$ cat src/rtl/rpn_program_sequencer.sv
// Program sequencer for the RPN stack calculator.
// Fetches 7-bit words {cmd, num} from a synchronous program ROM, hands each non-halt word
// to the calculator over its req/en handshake, and streams out every `eq` result with an ordinal.
// Optional build macro: SEQ_DEPTH_CHECK_EN adds stack-depth tracking and under/overflow faults.
module rpn_program_sequencer #(
  parameter int unsigned ADDR_W      = 5,
  parameter int unsigned RES_W       = 3,
  parameter int unsigned TIMEOUT     = 15,
  parameter int unsigned STACK_DEPTH = 5
) (
  input  logic              clk_i,
  input  logic              rst_i,
  input  logic              start_i,
  output logic [ADDR_W-1:0] rom_addr_o,
  input  logic [6:0]        rom_data_i,
  input  logic              calc_req_i,
  output logic              calc_en_o,
  output logic [6:0]        calc_variable_o,
  input  logic              calc_valid_i,
  input  logic [9:0]        calc_answer_i,
  output logic              res_valid_o,
  output logic [9:0]        res_data_o,
  output logic [RES_W-1:0]  res_index_o,
  output logic              busy_o,
  output logic              done_o,
  output logic              err_o,
  output logic [2:0]        err_code_o
);

  localparam int unsigned TimerW = $clog2(TIMEOUT + 1);
  localparam int unsigned CntW   = RES_W + 1;

  localparam logic [ADDR_W-1:0] AddrMax = '1;
  // One past the last result slot: an eq seen with this count would overflow res_index.
  localparam logic [CntW-1:0]   ResMax  = {1'b1, {RES_W{1'b0}}};
  localparam logic [TimerW-1:0] TimerLast = TimerW'(TIMEOUT - 1);

  localparam logic [2:0] OpRead = 3'd0;
  localparam logic [2:0] OpEq   = 3'd6;
  localparam logic [2:0] OpHalt = 3'd7;

  localparam logic [2:0] ErrNone      = 3'd0;
  localparam logic [2:0] ErrUnderflow = 3'd1;
  localparam logic [2:0] ErrOverflow  = 3'd2;
  localparam logic [2:0] ErrTimeout   = 3'd3;
  localparam logic [2:0] ErrWrap      = 3'd4;
  localparam logic [2:0] ErrResOvf    = 3'd5;

  typedef enum logic [2:0] {
    StIdle, StFetch, StDecode, StIssue, StGap, StWaitEq, StDone, StErr
  } state_e;

  state_e              state_q, state_d;
  logic [ADDR_W-1:0]   addr_q, addr_d;
  logic [6:0]          word_q, word_d;
  logic [CntW-1:0]     cnt_q, cnt_d;
  logic [TimerW-1:0]   timer_q, timer_d;
  logic                res_valid_q, res_valid_d;
  logic [9:0]          res_data_q, res_data_d;
  logic [RES_W-1:0]    res_index_q, res_index_d;
  logic [2:0]          err_code_q, err_code_d;
  logic [2:0]          fault_code;
  logic [2:0]          cmd;

  assign cmd = rom_data_i[6:4];

`ifdef SEQ_DEPTH_CHECK_EN
  localparam int unsigned DepthW = $clog2(STACK_DEPTH + 1);
  localparam logic [DepthW-1:0] DepthMax = DepthW'(STACK_DEPTH);

  logic [DepthW-1:0] depth_q, depth_d;

  // Depth register tracks the calculator stack as words are accepted.
  always_ff @(posedge clk_i) begin
    if (rst_i) depth_q <= '0;
    else       depth_q <= depth_d;
  end
`else
  // Stack depth only matters when depth checking is built in.
  logic unused_stack_depth;
  assign unused_stack_depth = ^STACK_DEPTH;
`endif

  // Fault classification of the word currently on rom_data_i (used in DECODE only).
  always_comb begin
    fault_code = ErrNone;
`ifdef SEQ_DEPTH_CHECK_EN
    if (cmd == OpRead && depth_q == DepthMax) begin
      fault_code = ErrOverflow;
    end else if (cmd != OpRead && cmd != OpEq && cmd != OpHalt && depth_q < DepthW'(2)) begin
      fault_code = ErrUnderflow;
    end else if (cmd == OpEq && depth_q == '0) begin
      fault_code = ErrUnderflow;
    end
`endif
    if (fault_code == ErrNone && cmd == OpEq && cnt_q == ResMax) begin
      fault_code = ErrResOvf;
    end
  end

  // Next-state and datapath updates for the sequencer FSM.
  always_comb begin
    state_d     = state_q;
    addr_d      = addr_q;
    word_d      = word_q;
    cnt_d       = cnt_q;
    timer_d     = timer_q;
    res_valid_d = 1'b0;
    res_data_d  = res_data_q;
    res_index_d = res_index_q;
    err_code_d  = err_code_q;
`ifdef SEQ_DEPTH_CHECK_EN
    depth_d     = depth_q;
`endif
    unique case (state_q)
      StIdle, StDone, StErr: begin
        if (start_i) begin
          state_d     = StFetch;
          addr_d      = '0;
          cnt_d       = '0;
          res_index_d = '0;
          err_code_d  = ErrNone;
`ifdef SEQ_DEPTH_CHECK_EN
          depth_d     = '0;
`endif
        end
      end
      StFetch: state_d = StDecode;
      StDecode: begin
        if (cmd == OpHalt) begin
          state_d = StDone;
        end else if (fault_code != ErrNone) begin
          state_d    = StErr;
          err_code_d = fault_code;
        end else begin
          word_d  = rom_data_i;
          state_d = StIssue;
        end
      end
      StIssue: begin
        if (calc_req_i) begin
`ifdef SEQ_DEPTH_CHECK_EN
          if (word_q[6:4] == OpRead)    depth_d = depth_q + DepthW'(1);
          else if (word_q[6:4] != OpEq) depth_d = depth_q - DepthW'(1);
`endif
          if (word_q[6:4] == OpEq) begin
            state_d = StWaitEq;
            timer_d = '0;
          end else begin
            state_d = StGap;
          end
        end
      end
      StGap: begin
        if (addr_q == AddrMax) begin
          state_d    = StErr;
          err_code_d = ErrWrap;
        end else begin
          addr_d  = addr_q + ADDR_W'(1);
          state_d = StFetch;
        end
      end
      StWaitEq: begin
        // A result arriving on the last allowed cycle still wins over the timeout.
        if (calc_valid_i) begin
          res_valid_d = 1'b1;
          res_data_d  = calc_answer_i;
          res_index_d = cnt_q[RES_W-1:0];
          cnt_d       = cnt_q + CntW'(1);
          state_d     = StGap;
        end else if (timer_q == TimerLast) begin
          state_d    = StErr;
          err_code_d = ErrTimeout;
        end else begin
          timer_d = timer_q + TimerW'(1);
        end
      end
      default: state_d = StIdle;
    endcase
  end

  // State register with synchronous reset.
  always_ff @(posedge clk_i) begin
    if (rst_i) begin
      state_q     <= StIdle;
      addr_q      <= '0;
      word_q      <= '0;
      cnt_q       <= '0;
      timer_q     <= '0;
      res_valid_q <= 1'b0;
      res_data_q  <= '0;
      res_index_q <= '0;
      err_code_q  <= ErrNone;
    end else begin
      state_q     <= state_d;
      addr_q      <= addr_d;
      word_q      <= word_d;
      cnt_q       <= cnt_d;
      timer_q     <= timer_d;
      res_valid_q <= res_valid_d;
      res_data_q  <= res_data_d;
      res_index_q <= res_index_d;
      err_code_q  <= err_code_d;
    end
  end

  // Strobe is gated by rst so a reset landing on an ISSUE cycle issues nothing.
  assign calc_en_o       = (state_q == StIssue) && calc_req_i && !rst_i;
  assign rom_addr_o      = addr_q;
  assign calc_variable_o = word_q;
  assign res_valid_o     = res_valid_q;
  assign res_data_o      = res_data_q;
  assign res_index_o     = res_index_q;
  assign err_code_o      = err_code_q;
  assign busy_o          = state_q inside {StFetch, StDecode, StIssue, StGap, StWaitEq};
  assign done_o          = (state_q == StDone);
  assign err_o           = (state_q == StErr);

endmodule

$ cat config.mk
export PLATFORM = asap7
export DESIGN_NAME = rpn_program_sequencer
export DESIGN_NICKNAME = d
export VERILOG_FILES = /design/src/rtl/rpn_program_sequencer.sv
export SDC_FILE = /design/constraint.sdc
export NUM_CORES = 1
export LEC_CHECK = 0
export ABC_AREA = 1
export BUFFER_PORTS_ARGS = -buffer_cell BUFx4_ASAP7_75t_R
export CORE_ASPECT_RATIO = 1.5
export CORE_MARGIN = 1
export CORE_UTILIZATION = 56
export CORNER = WC
export DETAILED_ROUTE_END_ITERATION = 10
export GPL_ROUTABILITY_DRIVEN = 0
export PLACE_DENSITY = 0.82
export SETUP_SLACK_MARGIN = 5.0
export SLEW_MARGIN = 20
export SYNTH_ARGS = -nofsm -noshare
export SYNTH_HDL_FRONTEND = slang
export SYNTH_SLANG_ARGS = --single-unit
$ cat constraint.sdc
# times in ps, capacitances in fF
create_clock -name clk_i -period 470 [get_ports clk_i]
set_input_delay 94 -clock clk_i [delete_from_list [all_inputs] [get_ports clk_i]]
set_output_delay 94 -clock clk_i [all_outputs]
set_load 2 [all_outputs]
==> metrics.md, run 1 <==
| Metric | Value |
|---|---|
| Outcome | complete, no violations |
| Netlist Area Pre-Place | 35.47 um^2 |
| Core Region | 60.73 um^2 |
| Min-Delay Path Class | input port to register |
| Most frequent cells in the layout | 54 x BUFx4, 48 x INVx1, 37 x DFFHQNx1, 29 x NOR2x1, 27 x NAND2x1 |
| CP max stage cell | DFFHQNx2 |
| Period utilisation layout | 96.22% |
| Comb pwr share | 43.9% |
| Sequential Power Share | 35.8% |
| P_leak | 602.6 nW |
| VDD IR max | 2.228 mV |
| WP data required | 376 ps |
| Crit Path Class | register to primary output |
| Clock sink count | 40 |
| Switching part of the total power | 38.22% |
| Root Driver | BUFx2 |
| Seq/Total Area, Yosys | 32.88% |
| Pint | 0.1833 mW |
| RSZ-0062 raised after global routing | no |
| Max Cap Viol | 0 |
| Share of Yosys cell area claimed by the top area cell type | 32.88% |
| Most used cell, CP | NAND2x2 |
| Clock H-tree levels | 2 |
| Final nets | 369 |
| CTS tree | done |
| Number of global-route vias before repair | 2,386 |
| First-pass GRT wire length | 1014 um |
| WL M4 | 51 um |
| Yosys top cell by area | DFFHQNx1 |
| Simple-gate share of the synthesized area | 30.21% |
| Ys Warns | 1 |
| # port buffers | 54 |
| I/O pin count | 55 |
| Slew Viols, Final | 0 |
| Die width | 8.498 um |
| Critical path, cell by cell | BUFx3, NAND2x2, NAND2x2, BUFx4 |
| Area share of fa/ha/maj cells after synthesis | 0% |
| Die area | 99.83 um^2 |
| Post-route DRC | 0 |
| TritonRoute pass-1 iters | 2 |
| Post-route ant nets | 0 |
| Total CTS buffers | 5 |
| Drt first-iter violations | 8 |
| Share of cells above drive strength 1 | 37.93% |
| Initial Utilization | 58.41% |
| Final hold violations | 0 |
| Post-synth ARST share | 0% |
| Most common cell after layout, fill and taps aside | BUFx4 |
| Largest family of logic cells by synthesized area | simple AND/OR/NAND/NOR gates |
| Wire length on M3 | 328 um |
| Post-DR wirelength/cell | 1.495 um |
| Endpoint class of the critical path | primary output |
| Overall Global Routing Usage | 7.859% |
| Yosys reg bits | 40 |
| Total nets after synthesis | 313 |
| Row cnt | 35 |
| Area delta synth->final | 23.10% |
| Mean Syn Cell Area | 0.1219 um^2 |
| N_diodes | 0 |
| Filler Cell Count | 329 |
| Height of the die | 11.75 um |
| P_sw | 0.1137 mW |
| Max layer used | M5 |
| Xor/xnor cell area share of the yosys netlist | 0.4521% |
| Clock Skew | 9.543 ps |
| Post-Syn Instances | 291 |
| Dpl cell area | 41.84 um^2 |
| CP startpoint kind | register |
| Achievable Freq | 2211 MHz |
| Critical path peak fanout | 4 |
| Slew of the pin with the lowest slew margin | 152.9 ps |
| WP data arrival | 358 ps |
| Post-DP HPWL | 499.3 um |
| Wl on M2 | 223 um |
| Main area contributors after synthesis | DFFHQNx1 33%, OA21x2 7.5%, NAND2x1 7.4%, NOR2x1 7.4%, NAND3x1 6.8% |
| Top_reg_cell synth | DFFHQNx1 |
| Clk network pwr share | 20.3% |
| Vias | 2,507 |
| Worst-skew pair later-pin latency | 82 ps |
| Longest Clk Path Bufs | 2 |
| Unique masters post-synth | 32 |
| Post-layout min period | 452.2 ps |
| Total Neg Setup Slack | 0 ps |
| GR Overflow Total | 0 |
| Slew margin rel. | 52.21% |
| Power per cell area | 6814 nW/um^2 |
| Post-CTS Hold Buffers | 0 |
| Fin area | 43.67 um^2 |
| WL final | 625 um |
| Final setup violation count | 0 |
| Compound-cell area share of the yosys netlist | 25.24% |
| Clock transition at the registers of the reported paths | 59 ps |
| Pin count of the biggest net entering global routing | 26 |
| Worst stage delay on the critical path | 126 ps |
| Via/cell ratio | 5.998 |
-- Yosys cell counts, types with 2 or more instances --
library cell  number
INVx2              3
BUFx6f             4
NAND2x1           30
OA211x2            6
AND2x2             3
INVx1             49
NOR3x1             2
DFFHQNx1          40
AOI21x1           16
AO21x1            11
BUFx3              6
NAND3x1           15
NAND2x2            4
AOI211x1           3
BUFx2              5
AND3x1             9
OA21x2            26
NOR2x1            30
NOR2x2             2
OAI21x1           15
-- state kept, by name, indices dropped and copies added, names as in the netlist --
name and flops:
res_data_o 10, calc_variable_o 7, rom_addr_o 5, cnt_q 4, timer_q 4, err_code_o 3, res_index_o 3, state_q 3
res_valid_o 1
-- kinds of logic (layout without fill, tap and decap cells) --
logic type      count (synthesis)  count (layout)
compound gates                 80              80
simple gates                  101             101
xor+xnor                        1               1
flops                          40              40
buf+inv                        69             126
-- stage by stage --
stage,utilization [%],power (mW),std cells,setup slack (ps),hold WS [ps]
6_report,71.91,0.2976,418,17.77,65.25
5_1_grt,71.91,0.3072,418,6.475,58.89
4_1_cts,71.24,0.2929,416,0.7905,65.05
3_5_place_dp,68.91,0.2309,404,31.68,84.98
3_3_place_gp,68.91,0.2299,404,38.72,83.76
2_1_floorplan,-,0.2141,291,71.05,80.72
-- path summary, 6_finish.rpt --
| path | cells past startpoint | startpoint | slack, ps | end |
|---|---|---|---|---|
| setup / recovery | 4 | state_q[1]$_SDFFE_PP0P_ | 18 | busy_o |
| hold / removal | 2 | rom_data_i[1] | 65 | calc_variable_o[1]$_SDFFE_PP0P_ |
| setup reg to reg | 8 | state_q[0]$_SDFFE_PP0P_ | 18 | cnt_q[2]$_SDFFE_PP0P_ |
| hold reg to reg | 1 | calc_variable_o[4]$_SDFFE_PP0P_ | 83 | calc_variable_o[4]$_SDFFE_PP0P_ |
-- layer usage --
layer  vias up  global-route usage, %
M6           0                      0
M4          26                  2.626
M1        1038                      -
M5           0                  2.269
M3         103                  17.47
M2        1340                  15.58
M7           -                      0
-- cell type report --
class	count	area [um^2]	share of cell area [%]
Clock inverter	1	0.07290	0.1669
Inverter	54	2.522	5.776
Timing Repair Buffer	64	6.255	14.32
Tap cell	70	2.041	4.674
Multi-Input combinational cell	182	20.06	45.94
Clock buffer	7	1.006	2.304
Sequential cell	40	11.71	26.81
-- what timing repair did --
| action | CTS | global route |
|---|---|---|
| gates resized for setup | 3 | 6 |
| setup buffers | 4 | 2 |
| endpoints found under the setup margin | 2 | 2 |
-- power by group through the flow --
stage / clock network [mW] / registers (mW) / logic (mW)
global route: 0.0634 / 0.107 / 0.136
detailed placement: 0 / 0.111 / 0.120
global placement: 0 / 0.111 / 0.119
finish: 0.0604 / 0.107 / 0.131
CTS: 0.0607 / 0.105 / 0.127
floorplan: 0 / 0.107 / 0.107
-- worst max-delay path: cells and delay by family (launching register included) --
family / cells / cell delay, ps
simple gates: 2 / 53
buf+inv: 2 / 98
flops: 1 / 126
Note: power is estimated with default switching activity, not from simulation.
==> run 2: changes to the inputs <==
--- a/config.mk
+++ b/config.mk
@@ -14,6 +14,7 @@
 export DETAILED_ROUTE_END_ITERATION = 10
 export GPL_ROUTABILITY_DRIVEN = 0
 export PLACE_DENSITY = 0.82
+export RECOVER_POWER = 100
 export SETUP_SLACK_MARGIN = 5.0
 export SLEW_MARGIN = 20
 export SYNTH_ARGS = -nofsm -noshare
==> metrics.md, run 2 (same netlist as run 1, synthesis figures left out) <==
| Metric | Value |
|---|---|
| Outcome | complete, no violations |
| Max reg flops | 10 |
| Placed insts | 404 |
| Fin area | 43.49 um^2 |
| Endpoint class of the critical path | primary output |
| Pin count of the biggest net entering global routing | 26 |
| Filler Cell Count | 332 |
| Total chip power | 0.2956 mW |
| Longest Clk Path Bufs | 2 |
| Worst stage delay on the critical path | 123 ps |
| WL final | 624 um |
| WP data arrival | 360 ps |
| Post-DP HPWL | 499.3 um |
| Slew margin rel. | 52.21% |
| Post-CTS Hold Buffers | 0 |
| Total CTS buffers | 5 |
| Die width | 8.498 um |
| FF/Latch Area | 11.71 um^2 |
| Clock sink count | 40 |
| R2r setup slk | 26 ps |
| Final hold violations | 0 |
| Power per cell area | 6797 nW/um^2 |
| Clock H-tree levels | 2 |
| Clock transition at the registers of the reported paths | 59 ps |
| Crit Path Class | register to primary output |
| Critical path, cell by cell | NOR2x1, NAND2x1, INVx2, AND3x1, BUFx4 |
| Via/cell ratio | 5.957 |
| CP max stage cell | DFFHQNx2 |
| Worst-skew pair later-pin latency | 82 ps |
| Post-route ant nets | 0 |
| Min-Delay Path Class | input port to register |
| WL M4 | 49 um |
| Height of the die | 11.75 um |
| Vias | 2,490 |
| VDD IR max | 2.225 mV |
| Period utilisation layout | 96.51% |
| Final nets | 369 |
| N_diodes | 0 |
| TritonRoute pass-1 iters | 2 |
| GR Overflow Total | 0 |
| Achievable Freq | 2205 MHz |
| Area delta synth->final | 22.61% |
| First-pass GRT wire length | 1014 um |
| Worst R2R End | cnt_q[2]$_SDFFE_PP0P_ |
| Slew of the pin with the lowest slew margin | 152.9 ps |
| Slew Viols, Final | 0 |
| Drt first-iter violations | 12 |
| Min-delay src | rom_data_i[1] |
| R2r startpoint | state_q[0]$_SDFFE_PP0P_ |
| WHS Endpoint | calc_variable_o[1]$_SDFFE_PP0P_ |
| Clock Skew | 9.508 ps |
| Dpl ws | 31.68 ps |
| Hold path cells | 2 |
| Multi-input gate area | 19.89 um^2 |
| Row cnt | 35 |
| Max layer used | M5 |
| Root Driver | BUFx2 |
| Dpl cell area | 41.84 um^2 |
| Total Neg Setup Slack | 0 ps |
| Wl on M2 | 226 um |
| Die area | 99.83 um^2 |
| P_leak | 598.8 nW |
| Post-layout util | 71.62% |
| CTS tree | done |
| Number of global-route vias before repair | 2,386 |
| Hold Slack | 65.27 ps |
| RSZ-0062 raised after global routing | no |
| Final WS setup | 16.41 ps |
| Overall Global Routing Usage | 7.859% |
| R2R depth | 8 |
| Critical path peak fanout | 4 |
| Post-layout min period | 453.6 ps |
| CP startpoint kind | register |
| Post-route DRC | 0 |
| Post-route insts no fill | 418 |
| Share of cells above drive strength 1 | 37.36% |
| WP data required | 376 ps |
| Post-DR wirelength/cell | 1.493 um |
| # port buffers | 54 |
| Final setup violation count | 0 |
| Wire length on M3 | 327 um |
| Initial Utilization | 58.41% |
| Most common cell after layout, fill and taps aside | BUFx4 |
| Max Cap Viol | 0 |
| Core Region | 60.73 um^2 |
| I/O pin count | 55 |
| Most frequent cells in the layout | 54 x BUFx4, 48 x INVx1, 37 x DFFHQNx1, 31 x NOR2x1, 27 x NAND2x1 |
## run 2: cell count changes in the layout (fill, tap and decap cells not counted)
| cell | previous run | this run |
|---|---|---|
| NOR2x2 | 3 | 1 |
| AND2x4 | 1 | 0 |
| AND2x2 | 3 | 4 |
| NOR2x1 | 29 | 31 |
## run 2: timing repair
action	in CTS	in global routing
setup buffers	4	2
pin swaps	0	0
endpoints found under the setup margin	2	2
hold endpoints to repair	0	0
resized for setup	3	6
## run 2: worst max-delay path, delay by kind of cell, from the launching register on
family	cells	cell delay, ps
and+or+nand+nor	3	103
DFF	1	123
buffers and inverters	2	54
## run 2: metal layers
| layer | vias to the layer above | GRT usage (%) |
|---|---|---|
| M1 | 1038 | - |
| M2 | 1329 | 15.58 |
| M3 | 97 | 17.47 |
| M4 | 26 | 2.626 |
| M5 | 0 | 2.269 |
| M6 | 0 | 0 |
| M7 | - | 0 |
## run 2: worst max-delay path by stage
stage | slack [ps] | depth (start not counted) | from | to
final | 16 | 5 | state_q[1]$_SDFFE_PP0P_ | calc_en_o
after floorplan | 71 | 6 | state_q[1]$_SDFFE_PP0P_ | res_data_o[5]$_SDFFE_PP0P_
after global placement | 39 | 7 | state_q[2]$_SDFFE_PP0P_ | cnt_q[2]$_SDFFE_PP0P_
after detailed placement | 32 | 7 | state_q[2]$_SDFFE_PP0P_ | cnt_q[2]$_SDFFE_PP0P_
after global routing | 6 | 5 | state_q[1]$_SDFFE_PP0P_ | calc_en_o
after CTS | 0.8 | 5 | state_q[1]$_SDFFE_PP0P_ | calc_en_o
## run 2: power breakdown
group	switching, mW	internal, mW	leakage, nW
Clock	0.0274	0.0330	19.9
Sequential	0.00952	0.0963	104
Combinational	0.0756	0.0533	475
## run 2: cell type report
cell class                      instances  share of cell area (%)
Sequential cell                        40                   26.92
Multi-Input combinational cell        182                   45.73
Clock inverter                          1                  0.1676
Tap cell                               70                   4.693
Clock buffer                            7                   2.313
Inverter                               54                   5.800
Timing Repair Buffer                   64                   14.38
==> run 3: changes to the inputs <==
--- a/config.mk
+++ b/config.mk
@@ -9,11 +9,10 @@
 export BUFFER_PORTS_ARGS = -buffer_cell BUFx4_ASAP7_75t_R
 export CORE_ASPECT_RATIO = 1.5
 export CORE_MARGIN = 1
-export CORE_UTILIZATION = 56
+export CORE_UTILIZATION = 35
 export CORNER = WC
 export DETAILED_ROUTE_END_ITERATION = 10
 export GPL_ROUTABILITY_DRIVEN = 0
-export PLACE_DENSITY = 0.82
 export RECOVER_POWER = 100
 export SETUP_SLACK_MARGIN = 5.0
 export SLEW_MARGIN = 20
==> metrics.md, run 3 (same netlist as run 1, synthesis figures left out) <==
| Metric | Value |
|---|---|
| Outcome | complete, no violations |
| Area delta synth->final | 23.51% |
| Initial Utilization | 35.81% |
| Height of the die | 14.33 um |
| Max Cap Viol | 0 |
| Die width | 10.22 um |
| WP data required | 376 ps |
| Die area | 146.4 um^2 |
| Achievable Freq | 2191 MHz |
| Post-DR wirelength/cell | 1.580 um |
| Vias | 2,477 |
| GR Overflow Total | 0 |
| P_leak | 594.6 nW |
| Max reg flops | 10 |
| Share of cells above drive strength 1 | 36.00% |
| Clock transition at the registers of the reported paths | 37 ps |
| VDD IR max | 1.734 mV |
| Worst-skew pair later-pin latency | 83 ps |
| I/O pin count | 55 |
| Clock Skew | 6.075 ps |
| Post-layout min period | 456.5 ps |
| Most frequent cells in the layout | 59 x BUFx4, 50 x INVx1, 39 x DFFHQNx1, 30 x NOR2x1, 29 x NAND2x1 |
| Slew of the pin with the lowest slew margin | 150.3 ps |
| Wl on M2 | 246 um |
| R2R depth | 8 |
| Slew margin rel. | 53.02% |
| CP startpoint kind | register |
| Min-Delay Path Class | input port to register |
| Final setup violation count | 0 |
| Overall Global Routing Usage | 6.070% |
| Longest Clk Path Bufs | 2 |
| Total CTS buffers | 5 |
| Post-CTS Hold Buffers | 0 |
| Core Region | 99.07 um^2 |
| # port buffers | 54 |
| Final hold violations | 0 |
| Pin count of the biggest net entering global routing | 17 |
| Clock sink count | 40 |
| Critical path peak fanout | 3 |
| Multi-input gate area | 19.70 um^2 |
| Most common cell after layout, fill and taps aside | BUFx4 |
| TritonRoute pass-1 iters | 2 |
| Via/cell ratio | 5.630 |
| Post-route ant nets | 0 |
| Power per cell area | 6488 nW/um^2 |
| First-pass GRT wire length | 1114 um |
| Post-layout util | 44.22% |
| FF/Latch Area | 11.68 um^2 |
| Row cnt | 45 |
| Post-route DRC | 0 |
| Hold path cells | 2 |
| Total Neg Setup Slack | 0 ps |
| RSZ-0062 raised after global routing | no |
| Period utilisation layout | 97.13% |
| Post-DP HPWL | 556.2 um |
| Root Driver | BUFx4 |
| WL M4 | 57 um |
| CTS tree | done |
| N_diodes | 0 |
| Drt first-iter violations | 16 |
| Crit Path Class | register to primary output |
| Wire length on M3 | 364 um |
| Slew Viols, Final | 0 |
| Clock H-tree levels | 2 |
| WP data arrival | 362 ps |
| WL final | 695 um |
| Final nets | 371 |
| Filler Cell Count | 546 |
| Number of global-route vias before repair | 2,400 |
| Endpoint class of the critical path | primary output |
run 3: changes by cell type in the layout (fill, tap and decap cells not counted), sizes merged:
cell	before	now
BUF	71	73
run 3: area by class of cell:
cell class | count | area share, %
Clock inverter | 1 | 0.1664
Inverter | 54 | 5.691
Multi-Input combinational cell | 182 | 44.96
Clock buffer | 7 | 1.797
Sequential cell | 40 | 26.66
Timing Repair Buffer | 66 | 14.74
Tap cell | 90 | 5.990
run 3: metal layers:
metal / share of wire [%] / global-route usage, % / vias up
M3: 52 / 12.62 / 95
M5: 3.9 / 2.560 / 0
M1: - / - / 1043
M6: 0 / 0 / 0
M4: 8.2 / 2.288 / 30
M7: 0 / 0 / -
M2: 35 / 12.00 / 1309
run 3: worst max-delay path: stages (launching register included):
cell and delay, ps:
DFFHQNx2 110, BUFx2 51, INVx1 34, AND3x1 46, BUFx4 39
run 3: where the power goes:
part,internal (mW),switching (mW)
clock,0.0243,0.0260
sequential,0.0961,0.00831
combinational,0.0533,0.0756
total,0.174,0.110
run 3: path summary, 6_finish.rpt:
| check | start | to | slack (ps) |
|---|---|---|---|
| worst min-delay path | rst_i | rom_addr_o[2]$_SDFFE_PP0P_ | 59 |
| worst max register to register | state_q[1]$_SDFFE_PP0P_ | state_q[2]$_SDFFE_PP0P_ | 16 |
| worst min register to register | calc_variable_o[4]$_SDFFE_PP0P_ | calc_variable_o[4]$_SDFFE_PP0P_ | 86 |
| worst max-delay path | state_q[1]$_SDFFE_PP0P_ | done_o | 14 |
run 3: timing repair:
item                       CTS  global route
pin swaps                    0             1
setup endpoints to repair    2             2
setup buffers                4             2
resized for setup            1             3
hold endpoints to repair     0             0
run 3: through the flow:
step	power, mW	area (um^2)	hold WS, ps	setup slack [ps]	instances
floorplan	0.2141	35.47	80.72	71.05	291
global placement	0.2329	42.57	85.10	40.86	426
detailed placement	0.2332	42.57	85.04	42.40	426
CTS	0.2868	43.83	58.28	8.788	438
global route	0.2961	43.81	57.72	2.808	440
finish	0.2843	43.81	59.14	13.51	440
